This run uses the IHP SG13G2 PDK with a modified .lib file. The gates' delay, capacitance and power values were changed, so the results differ from those of the original IHP SG13G2. The other PDK files (.lef, .gds, wire RC) are unchanged.

==> config.mk <==
export PLATFORM = ihp-sg13g2
export DESIGN_NAME = tl_ul_arb2
export DESIGN_NICKNAME = d
export VERILOG_FILES = /design/src/rtl/tl_ul_arb2_pkg.sv /design/src/rtl/tl_out_cnt.sv /design/src/rtl/tl_ul_arb2.sv
export SDC_FILE = /design/constraint.sdc
export NUM_CORES = 1
export LEC_CHECK = 0
export ABC_AREA = 1
export BUFFER_PORTS_ARGS = -buffer_cell sg13g2_buf_2
export CAP_MARGIN = 20
export CELL_PAD_IN_SITES_DETAIL_PLACEMENT = 1
export CELL_PAD_IN_SITES_GLOBAL_PLACEMENT = 1
export CORE_ASPECT_RATIO = 1.75
export CORE_UTILIZATION = 21
export DETAILED_ROUTE_END_ITERATION = 10
export LIB_FILES = /design/modified/sg13g2_stdcell_typ_1p20V_25C.lib
export PLACE_DENSITY = 0.85
export SLEW_MARGIN = 20
export SYNTH_ARGS = -nofsm -noshare
export SYNTH_HDL_FRONTEND = slang
export SYNTH_HIERARCHICAL = 1
export SYNTH_SLANG_ARGS = --single-unit
==> constraint.sdc <==
create_clock -name clock -period 0.8 [get_ports clock]
set_input_delay 0.16 -clock clock [delete_from_list [all_inputs] [get_ports clock]]
set_output_delay 0.16 -clock clock [all_outputs]
set_load 0.01 [all_outputs]
==> src/rtl/tl_ul_arb2_pkg.sv <==
// Shared TL-UL definitions: opcode constants, channel field widths and a
// counter-width helper used by the two-master arbiter.
package tl_ul_arb2_pkg;

  localparam int unsigned TlOpW    = 3;
  localparam int unsigned TlParamW = 3;
  localparam int unsigned TlSizeW  = 2;
  localparam int unsigned TlAddrW  = 32;
  localparam int unsigned TlDataW  = 32;
  localparam int unsigned TlMaskW  = 4;

  localparam logic [TlOpW-1:0] OpPutFull       = 3'd0;
  localparam logic [TlOpW-1:0] OpPutPartial    = 3'd1;
  localparam logic [TlOpW-1:0] OpGet           = 3'd4;
  localparam logic [TlOpW-1:0] OpAccessAck     = 3'd0;
  localparam logic [TlOpW-1:0] OpAccessAckData = 3'd1;

  // Bits needed to hold 0..max_out inclusive.
  function automatic int unsigned cnt_width(input int unsigned max_out);
    return $clog2(max_out + 1);
  endfunction

endpackage

==> src/rtl/tl_out_cnt.sv <==
// Saturating up/down outstanding-request counter with at-max and zero flags.
// Simultaneous inc and dec leave the count unchanged.
module tl_out_cnt #(
  parameter int unsigned MAX = 2,
  parameter int unsigned W   = 2
) (
  input  logic clock,
  input  logic reset_n,
  input  logic inc,
  input  logic dec,
  output logic at_max,
  output logic is_zero
);

  logic [W-1:0] cnt_q, cnt_d;

  assign at_max  = (cnt_q == W'(MAX));
  assign is_zero = (cnt_q == '0);

  always_comb begin
    cnt_d = cnt_q;
    if (inc && !dec && !at_max) begin
      cnt_d = cnt_q + W'(1);
    end else if (dec && !inc && !is_zero) begin
      cnt_d = cnt_q - W'(1);
    end
  end

  always_ff @(posedge clock or negedge reset_n) begin
    if (!reset_n) begin
      cnt_q <= '0;
    end else begin
      cnt_q <= cnt_d;
    end
  end

endmodule

==> src/rtl/tl_ul_arb2.sv <==
// Two-master TL-UL arbiter: round-robin A-channel grant with stall lock,
// per-master outstanding limits, and source-MSB based D-channel routing.
module tl_ul_arb2
  import tl_ul_arb2_pkg::*;
#(
  parameter int unsigned SRC_W   = 1,
  parameter int unsigned MAX_OUT = 2
) (
  input  logic                clock,
  input  logic                reset_n,
  input  logic                m0_a_valid,
  output logic                m0_a_ready,
  input  logic [TlOpW-1:0]    m0_a_opcode,
  input  logic [TlParamW-1:0] m0_a_param,
  input  logic [TlSizeW-1:0]  m0_a_size,
  input  logic [SRC_W-1:0]    m0_a_source,
  input  logic [TlAddrW-1:0]  m0_a_address,
  input  logic [TlMaskW-1:0]  m0_a_mask,
  input  logic [TlDataW-1:0]  m0_a_data,
  output logic                m0_d_valid,
  input  logic                m0_d_ready,
  output logic [TlOpW-1:0]    m0_d_opcode,
  output logic [TlParamW-1:0] m0_d_param,
  output logic [TlSizeW-1:0]  m0_d_size,
  output logic [SRC_W-1:0]    m0_d_source,
  output logic [TlDataW-1:0]  m0_d_data,
  output logic                m0_d_error,
  input  logic                m1_a_valid,
  output logic                m1_a_ready,
  input  logic [TlOpW-1:0]    m1_a_opcode,
  input  logic [TlParamW-1:0] m1_a_param,
  input  logic [TlSizeW-1:0]  m1_a_size,
  input  logic [SRC_W-1:0]    m1_a_source,
  input  logic [TlAddrW-1:0]  m1_a_address,
  input  logic [TlMaskW-1:0]  m1_a_mask,
  input  logic [TlDataW-1:0]  m1_a_data,
  output logic                m1_d_valid,
  input  logic                m1_d_ready,
  output logic [TlOpW-1:0]    m1_d_opcode,
  output logic [TlParamW-1:0] m1_d_param,
  output logic [TlSizeW-1:0]  m1_d_size,
  output logic [SRC_W-1:0]    m1_d_source,
  output logic [TlDataW-1:0]  m1_d_data,
  output logic                m1_d_error,
  output logic                s_a_valid,
  input  logic                s_a_ready,
  output logic [TlOpW-1:0]    s_a_opcode,
  output logic [TlParamW-1:0] s_a_param,
  output logic [TlSizeW-1:0]  s_a_size,
  output logic [SRC_W:0]      s_a_source,
  output logic [TlAddrW-1:0]  s_a_address,
  output logic [TlMaskW-1:0]  s_a_mask,
  output logic [TlDataW-1:0]  s_a_data,
  input  logic                s_d_valid,
  output logic                s_d_ready,
  input  logic [TlOpW-1:0]    s_d_opcode,
  input  logic [TlParamW-1:0] s_d_param,
  input  logic [TlSizeW-1:0]  s_d_size,
  input  logic [SRC_W:0]      s_d_source,
  input  logic [TlDataW-1:0]  s_d_data,
  input  logic                s_d_error,
  output logic                err_route
);

  localparam int unsigned CntW = cnt_width(MAX_OUT);

  logic elig0, elig1, at_max0, at_max1, zero0, zero1;
  logic grant, d_sel, d_fire0, d_fire1;
  logic prio_q, prio_d;  // index of the master favoured on a tie
  logic lock_q, lock_d, lock_idx_q, lock_idx_d;
  logic err_q, err_d;

  assign elig0 = m0_a_valid & ~at_max0;
  assign elig1 = m1_a_valid & ~at_max1;

  always_comb begin
    if (lock_q) begin
      grant = lock_idx_q;
    end else if (elig0 && elig1) begin
      grant = prio_q;
    end else begin
      grant = elig1;
    end
  end

  // Reset gating keeps handshake outputs quiet even with inputs asserted.
  assign s_a_valid  = reset_n & (grant ? elig1 : elig0);
  assign m0_a_ready = reset_n & s_a_ready & ~grant & elig0;
  assign m1_a_ready = reset_n & s_a_ready & grant & elig1;

  assign s_a_opcode  = grant ? m1_a_opcode  : m0_a_opcode;
  assign s_a_param   = grant ? m1_a_param   : m0_a_param;
  assign s_a_size    = grant ? m1_a_size    : m0_a_size;
  assign s_a_source  = grant ? {1'b1, m1_a_source} : {1'b0, m0_a_source};
  assign s_a_address = grant ? m1_a_address : m0_a_address;
  assign s_a_mask    = grant ? m1_a_mask    : m0_a_mask;
  assign s_a_data    = grant ? m1_a_data    : m0_a_data;

  always_comb begin
    prio_d     = prio_q;
    lock_d     = lock_q;
    lock_idx_d = lock_idx_q;
    if (s_a_valid) begin
      lock_d     = ~s_a_ready;
      lock_idx_d = grant;
      if (s_a_ready) prio_d = ~grant;
    end
  end

  assign d_sel      = s_d_source[SRC_W];
  assign m0_d_valid = reset_n & s_d_valid & ~d_sel;
  assign m1_d_valid = reset_n & s_d_valid & d_sel;
  assign s_d_ready  = reset_n & (d_sel ? m1_d_ready : m0_d_ready);
  assign d_fire0    = m0_d_valid & m0_d_ready;
  assign d_fire1    = m1_d_valid & m1_d_ready;

  assign m0_d_opcode = s_d_opcode;
  assign m0_d_param  = s_d_param;
  assign m0_d_size   = s_d_size;
  assign m0_d_source = s_d_source[SRC_W-1:0];
  assign m0_d_data   = s_d_data;
  assign m0_d_error  = s_d_error;
  assign m1_d_opcode = s_d_opcode;
  assign m1_d_param  = s_d_param;
  assign m1_d_size   = s_d_size;
  assign m1_d_source = s_d_source[SRC_W-1:0];
  assign m1_d_data   = s_d_data;
  assign m1_d_error  = s_d_error;

  assign err_d     = err_q | (d_fire0 & zero0) | (d_fire1 & zero1);
  assign err_route = err_q;

  always_ff @(posedge clock or negedge reset_n) begin
    if (!reset_n) begin
      prio_q     <= 1'b0;
      lock_q     <= 1'b0;
      lock_idx_q <= 1'b0;
      err_q      <= 1'b0;
    end else begin
      prio_q     <= prio_d;
      lock_q     <= lock_d;
      lock_idx_q <= lock_idx_d;
      err_q      <= err_d;
    end
  end

  tl_out_cnt #(.MAX(MAX_OUT), .W(CntW)) u_cnt0 (
    .clock   (clock),
    .reset_n (reset_n),
    .inc     (m0_a_ready),
    .dec     (d_fire0),
    .at_max  (at_max0),
    .is_zero (zero0)
  );

  tl_out_cnt #(.MAX(MAX_OUT), .W(CntW)) u_cnt1 (
    .clock   (clock),
    .reset_n (reset_n),
    .inc     (m1_a_ready),
    .dec     (d_fire1),
    .at_max  (at_max1),
    .is_zero (zero1)
  );

endmodule
==> ihp-sg13g2_excerpts/config.mk <==
# Excerpt of ihp-sg13g2/config.mk
# A value set with ?= is a default, which the design's own settings replace.
export DONT_USE_CELLS += \
sg13g2_lgcp_1 \
sg13g2_sighold \
sg13g2_slgcp_1 \
sg13g2_dfrbp_2
export CORE_MARGIN ?= 17.5
export PLACE_DENSITY ?= 0.65
export MIN_ROUTING_LAYER    ?= Metal2
export MAX_ROUTING_LAYER    ?= Metal5
==> ihp-sg13g2_excerpts/tech.lef <==
# Excerpt of ihp-sg13g2/lef/sg13g2_tech.lef
LAYER Metal2
  TYPE ROUTING ;
  DIRECTION VERTICAL ;
  PITCH 0.48 ;
  WIDTH 0.20 ;
END Metal2
LAYER Metal3
  TYPE ROUTING ;
  DIRECTION HORIZONTAL ;
  PITCH 0.42 ;
  WIDTH 0.20 ;
END Metal3
LAYER Metal4
  TYPE ROUTING ;
  DIRECTION VERTICAL ;
  PITCH 0.48 ;
  WIDTH 0.20 ;
END Metal4
LAYER Metal5
  TYPE ROUTING ;
  DIRECTION HORIZONTAL ;
  PITCH 0.42 ;
  WIDTH 0.20 ;
END Metal5
# Excerpt of ihp-sg13g2/lef/sg13g2_stdcell.lef
SITE CoreSite
  CLASS CORE ;
  SIZE 0.48 BY 3.78 ;
END CoreSite
==> ihp-sg13g2_excerpts/setRC.tcl <==
# Excerpt of ihp-sg13g2/setRC.tcl
# kohm/um and pF/um, for estimates until the routed wires are extracted.
set_layer_rc -layer Metal2 -resistance 2.53519E-03 -capacitance 1.69121E-04
set_layer_rc -layer Metal3 -resistance 1.54329E-03 -capacitance 1.82832E-04
set_layer_rc -layer Metal4 -resistance 6.31424E-04 -capacitance 1.66454E-04
set_layer_rc -layer Metal5 -resistance 6.84051E-04 -capacitance 8.57431E-05
set_wire_rc -signal -resistance 2.07259E-03 -capacitance 1.73072E-04
set_wire_rc -clock -resistance 2.48603E-03 -capacitance 1.44812E-04
==> ihp-sg13g2_excerpts/modified/cells.lib <==
/* modified .lib (not the original values) */
/* Excerpt of the modified library that the flow read. Cells: for some kinds of gate, the type with
   the most instances after synthesis of run 1. It also covers part of the worst setup path after
   layout of run 1. Some of that path's arcs have their delay table, with only the index points near
   the path's slews and loads. Further tables are examples, with their first few index points only.
   Other cells, attributes and tables are omitted. */
/* /design/modified/sg13g2_stdcell_typ_1p20V_25C.lib (modified) */
library (sg13g2_stdcell_typ_1p20V_25C) {
  delay_model : table_lookup;
  capacitive_load_unit (1,pf);
  leakage_power_unit : "1pW";
  time_unit : "1ns";
  voltage_unit : "1V";
  nom_voltage : 1.2;
  power_lut_template (POWER_7x7ds1) {
    variable_1 : input_transition_time;
    variable_2 : total_output_net_capacitance;
  }
  lu_table_template (TIMING_DELAY_7x7ds1) {
    variable_1 : input_net_transition;
    variable_2 : total_output_net_capacitance;
  }
  cell (sg13g2_a21oi_2) {
    area : 14.5152;
    cell_leakage_power : 93.8679;
    pin (Y) {
      direction : "output";
      function : "!((A1*A2)+B1)";
      max_capacitance : 0.6;
      timing () {
        related_pin : "A2";
        timing_sense : negative_unate;
        timing_type : combinational;
        cell_fall (TIMING_DELAY_7x7ds1) {
          index_1 ("0.0186, 0.0966, 0.174");
          index_2 ("0.001, 0.0468");
          values ( \
            "0.0281003, 0.0951682", \
            "0.0474033, 0.120965", \
            "0.0597793, 0.14323" \
          );
        }
      }
      internal_power () {
        related_pin : "B1";
        rise_power (POWER_7x7ds1) {
          index_1 ("0.0186, 0.0966, 0.174");
          index_2 ("0.001, 0.0468, 0.078");
          values ( \
            "0.00565272, 0.00695315, 0.00684716", \
            "0.00563524, 0.00639066, 0.0063233", \
            "0.00623201, 0.00607907, 0.00626652" \
          );
        }
      }
    }
    pin (A1) {
      direction : "input";
      capacitance : 0.00517361;
    }
    pin (A2) {
      direction : "input";
      capacitance : 0.00541145;
    }
    pin (B1) {
      direction : "input";
      capacitance : 0.0050197;
    }
  }
  cell (sg13g2_buf_1) {
    area : 7.2576;
    cell_leakage_power : 52.9522;
    pin (X) {
      direction : "output";
      function : "A";
      max_capacitance : 0.3;
      timing () {
        related_pin : "A";
        timing_sense : positive_unate;
        timing_type : combinational;
        cell_rise (TIMING_DELAY_7x7ds1) {
          index_1 ("0.0186, 0.0966");
          index_2 ("0.001, 0.0234");
          values ( \
            "0.0273355, 0.0634233", \
            "0.0456359, 0.0820754" \
          );
        }
      }
      internal_power () {
        related_pin : "A";
        rise_power (POWER_7x7ds1) {
          index_1 ("0.0186, 0.0966");
          index_2 ("0.001, 0.0234");
          values ( \
            "0.00588585, 0.00630815", \
            "0.00560634, 0.00595248" \
          );
        }
      }
    }
    pin (A) {
      direction : "input";
      capacitance : 0.00287451;
    }
  }
  cell (sg13g2_dfrbpq_1) {
    area : 48.9888;
    cell_leakage_power : 234.837;
    pin (Q) {
      direction : "output";
      function : "IQ";
      max_capacitance : 0.3;
    }
    pin (CLK) {
      direction : "input";
      capacitance : 0.00340671;
    }
    pin (D) {
      direction : "input";
      capacitance : 0.00174613;
    }
    pin (RESET_B) {
      direction : "input";
      capacitance : 0.00625659;
    }
    ff (IQ,IQN) {
      clear : "RESET_B'";
      clocked_on : "CLK";
      next_state : "D";
    }
  }
  cell (sg13g2_dfrbpq_2) {
    area : 50.8032;
    pin (Q) {
      direction : "output";
      function : "IQ";
      max_capacitance : 0.6;
      timing () {
        related_pin : "CLK";
        timing_sense : non_unate;
        timing_type : rising_edge;
        cell_rise (TIMING_DELAY_7x7ds1) {
          index_1 ("0.0186, 0.0966");
          index_2 ("0.001, 0.0468");
          values ( \
            "0.115561, 0.165079", \
            "0.141469, 0.190982" \
          );
        }
      }
    }
    pin (CLK) {
      direction : "input";
      capacitance : 0.00341824;
    }
    pin (D) {
      direction : "input";
      capacitance : 0.00175063;
    }
    pin (RESET_B) {
      direction : "input";
      capacitance : 0.00631079;
    }
    ff (IQ,IQN) {
      clear : "RESET_B'";
      clocked_on : "CLK";
      next_state : "D";
    }
  }
  cell (sg13g2_inv_1) {
    area : 5.4432;
    cell_leakage_power : 29.6115;
    pin (Y) {
      direction : "output";
      function : "!(A)";
      max_capacitance : 0.3;
      timing () {
        related_pin : "A";
        timing_sense : negative_unate;
        timing_type : combinational;
        cell_rise (TIMING_DELAY_7x7ds1) {
          index_1 ("0.0186, 0.0966, 0.174");
          index_2 ("0.001, 0.0234");
          values ( \
            "0.010488, 0.0432974", \
            "0.020315, 0.0649633", \
            "0.0252242, 0.0821253" \
          );
        }
      }
    }
    pin (A) {
      direction : "input";
      capacitance : 0.00252336;
    }
  }
  cell (sg13g2_nand2_1) {
    area : 7.2576;
    cell_leakage_power : 58.4968;
    pin (Y) {
      direction : "output";
      function : "!(A*B)";
      max_capacitance : 0.3;
      timing () {
        related_pin : "A";
        timing_sense : negative_unate;
        timing_type : combinational;
        cell_rise (TIMING_DELAY_7x7ds1) {
          index_1 ("0.0186, 0.0966");
          index_2 ("0.001, 0.0234");
          values ( \
            "0.0181744, 0.0694882", \
            "0.0349645, 0.10361" \
          );
        }
      }
    }
    pin (A) {
      direction : "input";
      capacitance : 0.0024819;
    }
    pin (B) {
      direction : "input";
      capacitance : 0.00256118;
    }
  }
  cell (sg13g2_nor2_2) {
    area : 10.8864;
    cell_leakage_power : 63.0272;
    pin (Y) {
      direction : "output";
      function : "!(A+B)";
      max_capacitance : 0.3;
      internal_power () {
        related_pin : "B";
        rise_power (POWER_7x7ds1) {
          index_1 ("0.0186, 0.0966, 0.174");
          index_2 ("0.001, 0.0234");
          values ( \
            "0.00762689, 0.00907753", \
            "0.00754024, 0.00805681", \
            "0.00812701, 0.00793679" \
          );
        }
      }
    }
    pin (A) {
      direction : "input";
      capacitance : 0.00499086;
    }
    pin (B) {
      direction : "input";
      capacitance : 0.00481972;
    }
  }
  cell (sg13g2_nor2b_2) {
    area : 12.7008;
    pin (Y) {
      direction : "output";
      function : "!(A+!B_N)";
      max_capacitance : 0.6;
      timing () {
        related_pin : "A";
        timing_sense : negative_unate;
        timing_type : combinational;
        cell_rise (TIMING_DELAY_7x7ds1) {
          index_1 ("0.0186, 0.0966");
          index_2 ("0.001, 0.0468");
          values ( \
            "0.0159754, 0.0867974", \
            "0.0266788, 0.105166" \
          );
        }
      }
    }
    pin (A) {
      direction : "input";
      capacitance : 0.00487762;
    }
    pin (B_N) {
      direction : "input";
      capacitance : 0.0023052;
    }
  }
  cell (sg13g2_o21ai_1) {
    area : 9.072;
    cell_leakage_power : 49.3896;
    pin (Y) {
      direction : "output";
      function : "!((A1+A2)*B1)";
      max_capacitance : 0.3;
      timing () {
        related_pin : "A1";
        timing_sense : negative_unate;
        timing_type : combinational;
        cell_rise (TIMING_DELAY_7x7ds1) {
          index_1 ("0.0186, 0.0966, 0.174");
          index_2 ("0.001, 0.0234, 0.039");
          values ( \
            "0.051468, 0.172193, 0.254858", \
            "0.0734182, 0.197145, 0.280027", \
            "0.0876907, 0.218499, 0.301685" \
          );
        }
      }
    }
    pin (A1) {
      direction : "input";
      capacitance : 0.00377614;
    }
    pin (A2) {
      direction : "input";
      capacitance : 0.00374147;
    }
    pin (B1) {
      direction : "input";
      capacitance : 0.00359479;
    }
  }
  cell (sg13g2_xnor2_1) {
    area : 14.5152;
    cell_leakage_power : 87.6452;
    pin (Y) {
      direction : "output";
      function : "!(A^B)";
      max_capacitance : 0.3;
      timing () {
        related_pin : "A";
        timing_sense : non_unate;
        timing_type : combinational;
        cell_rise (TIMING_DELAY_7x7ds1) {
          index_1 ("0.0186, 0.0966");
          index_2 ("0.001, 0.0234");
          values ( \
            "0.0337256, 0.115577", \
            "0.0508014, 0.135521" \
          );
        }
      }
    }
    pin (A) {
      direction : "input";
      capacitance : 0.00713967;
    }
    pin (B) {
      direction : "input";
      capacitance : 0.00646215;
    }
  }
}
Results with the modified .lib:
=== Cells and area after synthesis of run 1, for the excerpt's cell types ===
{| class="wikitable"
|+ Cells by type
! library cell !! count !! total area (um^2)
|-
| inv_1 || 92 || 500.8
|-
| nor2_2 || 86 || 936.2
|-
| buf_1 || 85 || 616.9
|-
| a21oi_2 || 73 || 1059.6
|-
| dfrbpq_1 || 8 || 391.9
|-
| nand2_1 || 5 || 36.3
|-
| xnor2_1 || 2 || 29.0
|-
| nor2b_2 || 1 || 12.7
|-
| o21ai_1 || 1 || 9.1
|-
| types not in the excerpt (10) || 69 || 1192.1
|-
| all cells || 422 || 4784.6
|}

=== Slew, load and delay along the final worst setup path of run 1 ===
With extracted wires. A load is pins plus wire; the timer also models wire resistance, so a delay can differ from the table's value at that load.

* Path type: register to output
* Clock arrival at the launching flip-flop: 0.0670 ns

{| class="wikitable"
|+ Arcs
! library cell !! arc !! edge in and out !! wire delay to the input (ns) !! input slew (ns) !! fanout !! load capacitance (pF) !! cell delay (ns)
|-
| dfrbpq_2 || CLK -> Q || rise -> rise || 0.0000 || 0.0131 || 2 || 0.0159 || 0.1298
|-
| inv_4 || A -> Y || rise -> fall || 0.0002 || 0.0312 || 2 || 0.0101 || 0.0126
|-
| nor2_2 || A -> Y || fall -> rise || 0.0001 || 0.0081 || 2 || 0.0110 || 0.0341
|-
| nor3_2 || A -> Y || rise -> fall || 0.0002 || 0.0328 || 1 || 0.0047 || 0.0190
|-
| inv_1 || A -> Y || fall -> rise || 0.0000 || 0.0133 || 1 || 0.0054 || 0.0160
|-
| nor2_2 || B -> Y || rise -> fall || 0.0000 || 0.0142 || 2 || 0.0092 || 0.0147
|-
| nor2b_2 || A -> Y || fall -> rise || 0.0001 || 0.0144 || 2 || 0.0266 || 0.0546
|-
| buf_16 || A -> X || rise -> rise || 0.0003 || 0.0642 || 8 || 0.0961 || 0.0526
|-
| buf_4 || A -> X || rise -> rise || 0.0012 || 0.0209 || 8 || 0.0494 || 0.0611
|-
| buf_1 || A -> X || rise -> rise || 0.0006 || 0.0350 || 2 || 0.0142 || 0.0524
|-
| a21oi_2 || A2 -> Y || rise -> fall || 0.0002 || 0.0362 || 1 || 0.0048 || 0.0381
|-
| buf_2 || A -> X || fall -> fall || 0.0000 || 0.0244 || 1 || 0.0143 || 0.0448
|}

* Arrival: 0.5998 ns
* Data required time: 0.6400 ns
* Path slack: 0.0402 ns

Results with the modified .lib:
==> impl_results.md, run 1 <==
- Port bufs: 247
- GP Congestion: 0.6184
- Final WL: 16.41 mm
- Initial drt markers: 101
- TritonCTS buffer count: 3
- Cts hold-fix bufs: 0
- Root buffer cell: buf_8
- Final core occ: 0.2891
- WP depth: 11
- Vias in the first global route: 3,074
- Routed Antenna Nets: 0
- Most Frequent Cell on Critical Path: nor2_2
- Max Slew Vio Count: 0
- Outcome: complete, no violations
- H-Tree Depth: 1
- TritonCTS clock tree: built
- IO Pins: 374
- Hold Path Class: register to register
- Metal4 Wirelength: 161 microns
- Critical path capture point type: primary output
- Global-route wire length before repair: 23.15 mm
- Commonest non-fill, non-tap cells in the layout: buf_2 (252), inv_1 (92), nor2_2 (86), a21oi_2 (75), nor2_1 (18)
- CP Buf/Inv Count: 6
- Layout Area Growth over Synthesis: 35.12%
- WHS Endpoint: lock_idx_q
- # rows: 52
- RR Endpoint: u_cnt0/cnt_q[1]
- Cell Chain, Critical Path: inv_4 > nor2_2 > nor3_2 > inv_1 > nor2_2 > nor2b_2 > buf_16 > buf_4 > buf_1 > a21oi_2 > buf_2
- Clock Power Share: 0.046
- DRC violations left: 0
- Max stage delay on crit path: 0.13 ns
- Die ar.: 34,990 sq um
- Mapped cell area: 4785 sq um
- Clk_skew: 0.0001941 ns
- Total GRT Usage: 0.05974
- Post-layout nets: 818
- Fin crit share: 0.9498
- Die span in x: 149.1 microns
- Clock slew at reported path FFs: 0.01 ns
- Die H: 234.7 microns
- Clock sinks: 8
- Count of final hold-check violations: 0
- # diodes: 0
- Syn_nets: 627
- RSZ-0062 raised after global routing: yes
- Largest net degree at the start of global routing: 9
- Pwr dens: 1396 nW/um^2
- WL/cell: 26.86 microns
- R2R cell count: 15
- Fmax: 1.316 GHz
- Warning count from the yosys run: 5
- Mapped Cells: 422
- Crit path max fanout: 8
- Register share of total power: 0.112
- Post-DP HPWL: 14.75 mm
- Dpl cell area: 6136 sq um
- Clock buffer depth: 2
- Comb power frac: 0.842
- First drt pass iteration count: 4
- DR vias: 2,822
- Critical path's slowest cell: dfrbpq_2
- Design area: 6465 sq um
- DR WL Metal3: 7.149 mm
- Minimum clock period: 0.7598 ns
- Worst reg2reg path startpoint: u_cnt1/cnt_q[1]
- CP Data Required Time: 0.64 ns
- Flops & latches, synth: 8
- Initial antenna violation count: 0
- N_taps: 0
- Synth cell types: 19
- CORE AREA: 22,360 sq um
- Worst EP arrival: 0.60 ns
- Vias per Instance: 4.619
- R2R Setup Slk: 0.14 ns
- Sw Pwr: 0.003730 W
- Worst-margin pin slew: 0.1457 ns
- Max Cap Viol: 0
- Max-slew headroom: 0.9419
- Setup violations, final: 0
- Max-fanout violation count: 0
- Final setup TNS: 0 ns
- Hold path cells: 2
- Most common cell after layout, fill and taps aside: buf_2
- Total global routing overflow: 0
- Worst IR Drop VDD: 12.68 mV
- Avg Cell Area, Syn: 11.34 sq um
- Initial core utilization: 0.2140
- Leakage: 567.9 nW
- Internal: 0.005293 W
- Critical path class: register to primary output
- Sw frac: 0.4134
- Sequential element share of the synthesized area: 0.08191
- Crit-path leading delay family: buffers and inverters
- CP Launch Point: u_cnt1/cnt_q[1]
- HP Start: lock_idx_q
- Startpoint types: register
- Clock insertion delay at the later pin of the skew report: 0.07 ns
- Share of layout cells above drive strength 1: 0.7447
- DRT Metal2 WL: 9.100 mm
==> synthesized netlist by cell type (all sizes together) <==
library cell	n	area, sq um
o21ai	1	9.072
dfrbpq	8	391.9
nand2	5	36.29
nor3	15	150.6
inv	102	580.6
a21oi	78	1105
nand3	1	9.072
buf	102	1366
nor2	104	1067
xnor2	2	29.03
nor2b	4	39.92
==> tightest hold or removal path, cell delays in order (launching register included) <==
cell and delay, ns:
dfrbpq_1 0.12, nor2_1 0.03, nor2_1 0.01
==> timing repair <==
action | CTS | global route
gates resized for setup | 6 | 24
setup buffers | 0 | 5
setup endpoints to repair | 29 | 69
pin swaps | 0 | 2
==> per-stage QoR <==
step           worst slack, ns  total power, W  cells  hold slack [ns]
6_report               0.04020        0.009023    611           0.1806
5_1_grt              -0.002625        0.009611    611           0.1962
4_1_cts              0.0007132        0.008397    606           0.1827
3_5_place_dp           0.04710        0.007888    603           0.1795
3_3_place_gp           0.05161        0.007758    603           0.1785
2_1_floorplan           0.1339        0.006677    422           0.1702
==> power by group through the flow <==
stage                     combinational [W]  clock [W]  sequential (W)
after CTS                           0.00696   0.000423         0.00101
after global placement              0.00676          0        0.000997
after global routing                0.00815   0.000442         0.00102
after detailed placement            0.00689          0        0.000999
after floorplan                     0.00570          0        0.000979
final                               0.00760   0.000418         0.00101
==> kinds of logic after synthesis <==
family / Yosys count / share of synthesized area
xor gates and xnor gates: 2 / 0.006068
and+or+nand+nor: 129 / 0.2723
AOI/OAI and AO/OA: 79 / 0.2328
DFF: 8 / 0.08191
buffers and inverters: 204 / 0.4069
==> how the worst max path moves through the flow <==
stage	slack, ns	end
global placement	0.05	s_a_address[0]
detailed placement	0.05	s_a_data[7]
finish	0.04	s_a_data[2]
floorplan	0.13	u_cnt0/cnt_q[1]
global route	-0.003	s_a_address[4]
CTS	0.0007	s_a_data[20]
==> state kept, by name (all words and copies together) (netlist names) <==
name          flops
lock_q            1
u_cnt1/cnt_q      2
prio_q            1
u_cnt0/cnt_q      2
lock_idx_q        1
err_route         1
==> cell type report <==
class / instances / area, sq um
timing repair buffer: 288 / 2950
clock buffer: 3 / 70.76
sequential: 8 / 399.2
multi-input combinational: 210 / 2464
fill: 1796 / 15900
inverter: 102 / 580.6
==> routing by layer <==
layer,track usage,share of wire
Metal5,0,0
Metal4,0.001156,0.0098
Metal3,0.09294,0.44
Metal2,0.1505,0.55
No activity file was read; power rests on OpenSTA's default activity.
==> run 2: changes to the inputs <==
--- a/config.mk
+++ b/config.mk
@@ -8,13 +8,11 @@
 export ABC_AREA = 1
 export BUFFER_PORTS_ARGS = -buffer_cell sg13g2_buf_2
 export CAP_MARGIN = 20
-export CELL_PAD_IN_SITES_DETAIL_PLACEMENT = 1
-export CELL_PAD_IN_SITES_GLOBAL_PLACEMENT = 1
 export CORE_ASPECT_RATIO = 1.75
-export CORE_UTILIZATION = 21
+export CORE_UTILIZATION = 33
 export DETAILED_ROUTE_END_ITERATION = 10
 export LIB_FILES = /design/modified/sg13g2_stdcell_typ_1p20V_25C.lib
-export PLACE_DENSITY = 0.85
+export PLACE_DENSITY = 0.84
 export SLEW_MARGIN = 20
 export SYNTH_ARGS = -nofsm -noshare
 export SYNTH_HDL_FRONTEND = slang
Results with the modified .lib:
==> run 2 against run 1 <==
Compared with the run above:
- sequential share of layout area fell by 0.11 points
- via count up 2.6%
- critical endpoint is now s_a_address[15]
- flip-flop and latch count unchanged
- setup slack got worse by 0.015 ns
- critical path type unchanged
- clock power about the same
- worst hold slack improved by 0.0047 ns
==> impl_results.md, run 2 (synthesis gave the netlist of run 1 again) <==
- Most Frequent Cell on Critical Path: nor2_2
- IO Pins: 374
- DRC violations left: 0
- Top Registers: u_cnt0/cnt_q x2, u_cnt1/cnt_q x2
- Final Hold Slack: 0.1853 ns
- Critical path capture point type: primary output
- Minimum clock period: 0.7745 ns
- CP Buf/Inv Count: 7
- Root buffer cell: buf_8
- Final WL: 15.07 mm
- TritonCTS buffer count: 3
- Internal: 0.005542 W
- Dpl cell area: 6171 sq um
- Max Cap Viol: 0
- Layout Area Growth over Synthesis: 37.01%
- Sw Pwr: 0.003718 W
- Most common cell after layout, fill and taps aside: buf_2
- Max Slew Vio Count: 0
- Worst IR Drop VDD: 12.29 mV
- Global-route wire length before repair: 20.90 mm
- Startpoint types: register
- Share of layout cells above drive strength 1: 0.7508
- Routed Antenna Nets: 0
- Post-DP HPWL: 13.26 mm
- Hold Path Class: register to register
- Fmax: 1.291 GHz
- GP Congestion: 0.6247
- Post-layout nets: 821
- Crit path max fanout: 8
- Pre-CTS setup slack: -0.01296 ns
- Total global routing overflow: 0
- Max-fanout violation count: 0
- Max-slew headroom: 0.9349
- Clock sinks: 8
- First drt pass iteration count: 4
- Fin crit share: 0.9681
- Design Power: 0.009261 W
- WL/cell: 24.54 microns
- Commonest non-fill, non-tap cells in the layout: buf_2 (254), inv_1 (92), nor2_2 (86), a21oi_2 (74), buf_8 (27)
- Die ar.: 24,480 sq um
- Setup violations, final: 0
- Outcome: complete, no violations
- # rows: 41
- Initial core utilization: 0.3403
- Port bufs: 247
- Clock Power Share: 0.045
- Worst-margin pin slew: 0.1633 ns
- Worst EP arrival: 0.61 ns
- Initial drt markers: 202
- Pwr dens: 1413 nW/um^2
- Die H: 194.3 microns
- Clock buffer depth: 2
- Clock slew at reported path FFs: 0.01 ns
- Sw frac: 0.4015
- Clk_skew: 0.0006221 ns
- Vias per Instance: 4.715
- Vias in the first global route: 2,981
- Count of final hold-check violations: 0
- TritonCTS clock tree: built
- CORE AREA: 14,060 sq um
- Cell Chain, Critical Path: inv_4 > nor2_2 > nor3_2 > inv_1 > nor2_2 > nor2b_2 > buf_8 > buf_16 > buf_16 > buf_8 > nor2_2 > a21oi_2 > buf_2
- Crit-path leading delay family: buffers and inverters
- Leakage: 300.8 nW
- Cts hold-fix bufs: 0
- Register share of total power: 0.107
- CP Data Required Time: 0.64 ns
- Critical path's slowest cell: dfrbpq_2
- Final setup TNS: 0 ns
- # diodes: 0
- RSZ-0062 raised after global routing: yes
- Initial antenna violation count: 0
- Critical path class: register to primary output
- Largest net degree at the start of global routing: 9
- Clock insertion delay at the later pin of the skew report: 0.07 ns
- Design area: 6555 sq um
- N_taps: 0
- Total GRT Usage: 0.07847
- Worst setup margin: 0.02553 ns
- Die span in x: 126.0 microns
- Comb power frac: 0.847
- Max stage delay on crit path: 0.13 ns
- DR vias: 2,895
- H-Tree Depth: 1
==> run 2: worst reg2reg max path: stages (launching register included) <==
cell and delay [ns]:
dfrbpq_2 0.13, inv_4 0.01, nor2_2 0.04, nor3_2 0.02, inv_1 0.02, nor2_2 0.01, nor2b_2 0.05, buf_8 0.06
inv_1 0.02, nor3_1 0.04, buf_2 0.06, inv_2 0.02, nor2_2 0.03, nand2_1 0.03, nor2b_1 0.04, inv_1 0.01
==> run 2: final timing paths <==
path                                 start         endpoint  slack (ns)  cells past startpoint
setup / recovery           u_cnt1/cnt_q[1]  s_a_address[15]        0.03                     13
hold / removal                  lock_idx_q       lock_idx_q        0.19                      2
setup reg to reg           u_cnt1/cnt_q[1]  u_cnt0/cnt_q[1]        0.12                     15
hold reg to reg                 lock_idx_q       lock_idx_q        0.19                      2
max in group asynchronous          reset_n  u_cnt0/cnt_q[1]        0.42                      2
min in group asynchronous          reset_n           lock_q        0.23                      1
==> run 2: per-layer routing <==
layer   global-route usage  share of wire  wire, microns  vias up
Metal1                   -              -              -     1556
Metal2              0.1795           0.51           7677     1278
Metal3              0.1358           0.47           7074       61
Metal4            0.003715          0.021            317        0
Metal5                   0              0              0        -
==> run 2: power groups by stage <==
stage | clock network (W) | logic (W) | registers, W
3_3_place_gp | 0 | 0.00675 | 0.000984
5_1_grt | 0.000440 | 0.00836 | 0.00101
2_1_floorplan | 0 | 0.00570 | 0.000979
6_report | 0.000421 | 0.00785 | 0.000995
4_1_cts | 0.000427 | 0.00699 | 0.000993
3_5_place_dp | 0 | 0.00685 | 0.000985
==> run 2: metrics by stage <==
step	instances	utilization
floorplan	422	-
global route	614	0.4663
CTS	612	0.4468
global placement	607	0.4384
finish	614	0.4663
detailed placement	608	0.4389
==> run 2: timing repair <==
item,CTS,global route
hold endpoints to repair,0,0
endpoints found under the setup margin,30,52
setup buffers,1,2
resized for setup,8,37
pin swaps,0,4
==> run 2: cell type report <==
class                      count  area [sq um]
sequential                     8         397.4
multi-input combinational    210          2459
clock buffer                   3         70.76
fill                         865          7504
inverter                     102         580.6
timing repair buffer         291          3048
==> run 3: changes to the inputs <==
--- a/config.mk
+++ b/config.mk
@@ -9,10 +9,10 @@
 export BUFFER_PORTS_ARGS = -buffer_cell sg13g2_buf_2
 export CAP_MARGIN = 20
 export CORE_ASPECT_RATIO = 1.75
-export CORE_UTILIZATION = 33
+export CORE_UTILIZATION = 40
 export DETAILED_ROUTE_END_ITERATION = 10
 export LIB_FILES = /design/modified/sg13g2_stdcell_typ_1p20V_25C.lib
-export PLACE_DENSITY = 0.84
+export PLACE_DENSITY = 0.95
 export SLEW_MARGIN = 20
 export SYNTH_ARGS = -nofsm -noshare
 export SYNTH_HDL_FRONTEND = slang
==> constraint.sdc (replaced) <==
create_clock -name clock -period 0.9 [get_ports clock]
set_input_delay 0.18 -clock clock [delete_from_list [all_inputs] [get_ports clock]]
set_output_delay 0.18 -clock clock [all_outputs]
set_load 0.01 [all_outputs]
Results with the modified .lib:
==> run 3 against run 2 <==
Compared with the run above:
- critical endpoint is now s_a_mask[3]
- largest power group unchanged
- critical path depth down 1
- combinational power is 23% lower
- register-to-register slack better by 0.05 ns
==> impl_results.md, run 3 (synthesis gave the netlist of run 1 again) <==
- Critical path class: register to primary output
- Layout Area Growth over Synthesis: 29.28%
- CP Buf/Inv Count: 6
- Fmax: 1.173 GHz
- Max-slew headroom: 0.9357
- Final Hold Slack: 0.1865 ns
- Critical path's slowest cell: dfrbpq_2
- Initial drt markers: 166
- # rows: 37
- Leakage: 219.7 nW
- Max stage delay on crit path: 0.14 ns
- Top Registers: u_cnt0/cnt_q x2, u_cnt1/cnt_q x2
- Final WL: 16.62 mm
- Area of the multi-input gates: 2446 sq um
- Share of layout cells above drive strength 1: 0.7393
- Final setup TNS: 0 ns
- Post-DP HPWL: 15.42 mm
- Final core occ: 0.5388
- Outcome: complete, no violations
- TritonCTS clock tree: built
- CORE AREA: 11,480 sq um
- First drt pass iteration count: 4
- Die span in x: 117.7 microns
- Metal4 Wirelength: 757 microns
- Clock slew at reported path FFs: 0.01 ns
- H-Tree Depth: 1
- GP Congestion: 0.6484
- RSZ-0062 raised after global routing: no
- Crit-path leading delay family: buffers and inverters
- Post-CTS Setup Bufs: 0
- Crit path max fanout: 7
- Startpoint types: register
- Clock buffer depth: 2
- Cell Chain, Critical Path: inv_4 > nor2_2 > nor3_1 > inv_1 > nor2_2 > nor2b_2 > buf_8 > buf_1 > buf_2 > nor2_1 > a21oi_1 > buf_2
- Clock sinks: 8
- Total global routing overflow: 0
- IO Pins: 374
- HP Start: lock_idx_q
- WHS Endpoint: lock_idx_q
- Dpl cells: 603
- DRT Metal2 WL: 8.607 mm
- Count of final hold-check violations: 0
- RR Endpoint: u_cnt0/cnt_q[1]
- Global-route wire length before repair: 23.22 mm
- Root buffer cell: buf_8
- Initial core utilization: 0.4168
- Worst IR Drop VDD: 8.652 mV
- Register area: 397.4 sq um
- DR WL Metal3: 7.254 mm
- Post_cts resized: 3
- Fillers: 647
- Clk_skew: 0.001763 ns
- Clock insertion delay at the later pin of the skew report: 0.07 ns
- Cts hold-fix bufs: 0
- Routed Antenna Nets: 0
- Total GRT Usage: 0.1038
- TritonCTS buffer count: 3
- Worst reg2reg path startpoint: u_cnt1/cnt_q[1]
- WL/cell: 27.42 microns
- Max Cap Viol: 0
- Hold path cells: 2
- Design area: 6185 sq um
- Port bufs: 247
- Setup violations, final: 0
- Die H: 179.7 microns
- Max Slew Vio Count: 0
- Critical path capture point type: primary output
- Commonest non-fill, non-tap cells in the layout: buf_2 (258), inv_1 (92), nor2_2 (86), a21oi_2 (73), nor2_1 (18)
- Max-fanout violation count: 0
- Worst EP arrival: 0.67 ns
- Die ar.: 21,140 sq um
- Vias in the first global route: 2,976
- Largest net degree at the start of global routing: 9
- Worst-margin pin slew: 0.1612 ns
- Pwr dens: 1179 nW/um^2
- CP Data Required Time: 0.72 ns
- Hold Path Class: register to register
- R2R Setup Slk: 0.17 ns
- N_taps: 0
- Uppermost routed layer: Metal4
- # diodes: 0
- Initial antenna violation count: 0
- Fin crit share: 0.9472
- DRC violations left: 0
- Vias per Instance: 4.997
- Finished Layout Cells: 606
- Minimum clock period: 0.8525 ns
- Dpl cell area: 6086 sq um
- Most common cell after layout, fill and taps aside: buf_2
- R2R cell count: 14
- DR vias: 3,028
- Post-layout nets: 813
==> run 3: power by group <==
part,internal [W],switching [W]
clock network,0.000253,0.000121
logic,0.00308,0.00294
registers,0.000802,0.000100
==> run 3: through the flow <==
stage	power (W)	worst slack, ns
after floorplan	0.005935	0.2264
after global placement	0.006675	0.06814
after detailed placement	0.006836	0.04982
final	0.007294	0.04748
after CTS	0.007242	0.01306
after global routing	0.007747	0.0004183
==> run 3: worst max path at each step <==
stage | from | to | depth (start not counted)
final | u_cnt1/cnt_q[1] | s_a_mask[3] | 12
after global routing | u_cnt1/cnt_q[1] | s_a_mask[3] | 12
after CTS | u_cnt0/cnt_q[0] | s_a_mask[3] | 10
after detailed placement | m0_a_valid | s_a_data[12] | 10
after global placement | m0_a_valid | s_a_source[0] | 10
after floorplan | m0_a_valid | u_cnt0/cnt_q[1] | 11
==> run 3: area by class of cell <==
| type | instances | share of cell area |
|---|---|---|
| clock buffer | 3 | 0.01144 |
| sequential | 8 | 0.06424 |
| inverter | 102 | 0.09387 |
| timing repair buffer | 283 | 0.4350 |
| multi-input combinational | 210 | 0.3954 |
==> run 3: per-layer routing <==
metal / vias up / global-route usage
Metal2: 1379 / 0.2714
Metal3: 111 / 0.1569
Metal1: 1538 / -
Metal4: 0 / 0.003218
Metal5: - / 0
==> run 3: tightest hold or removal path: stages (launching register included) <==
cell	delay, ns
dfrbpq_1	0.12
nor2_1	0.03
nor2_1	0.02
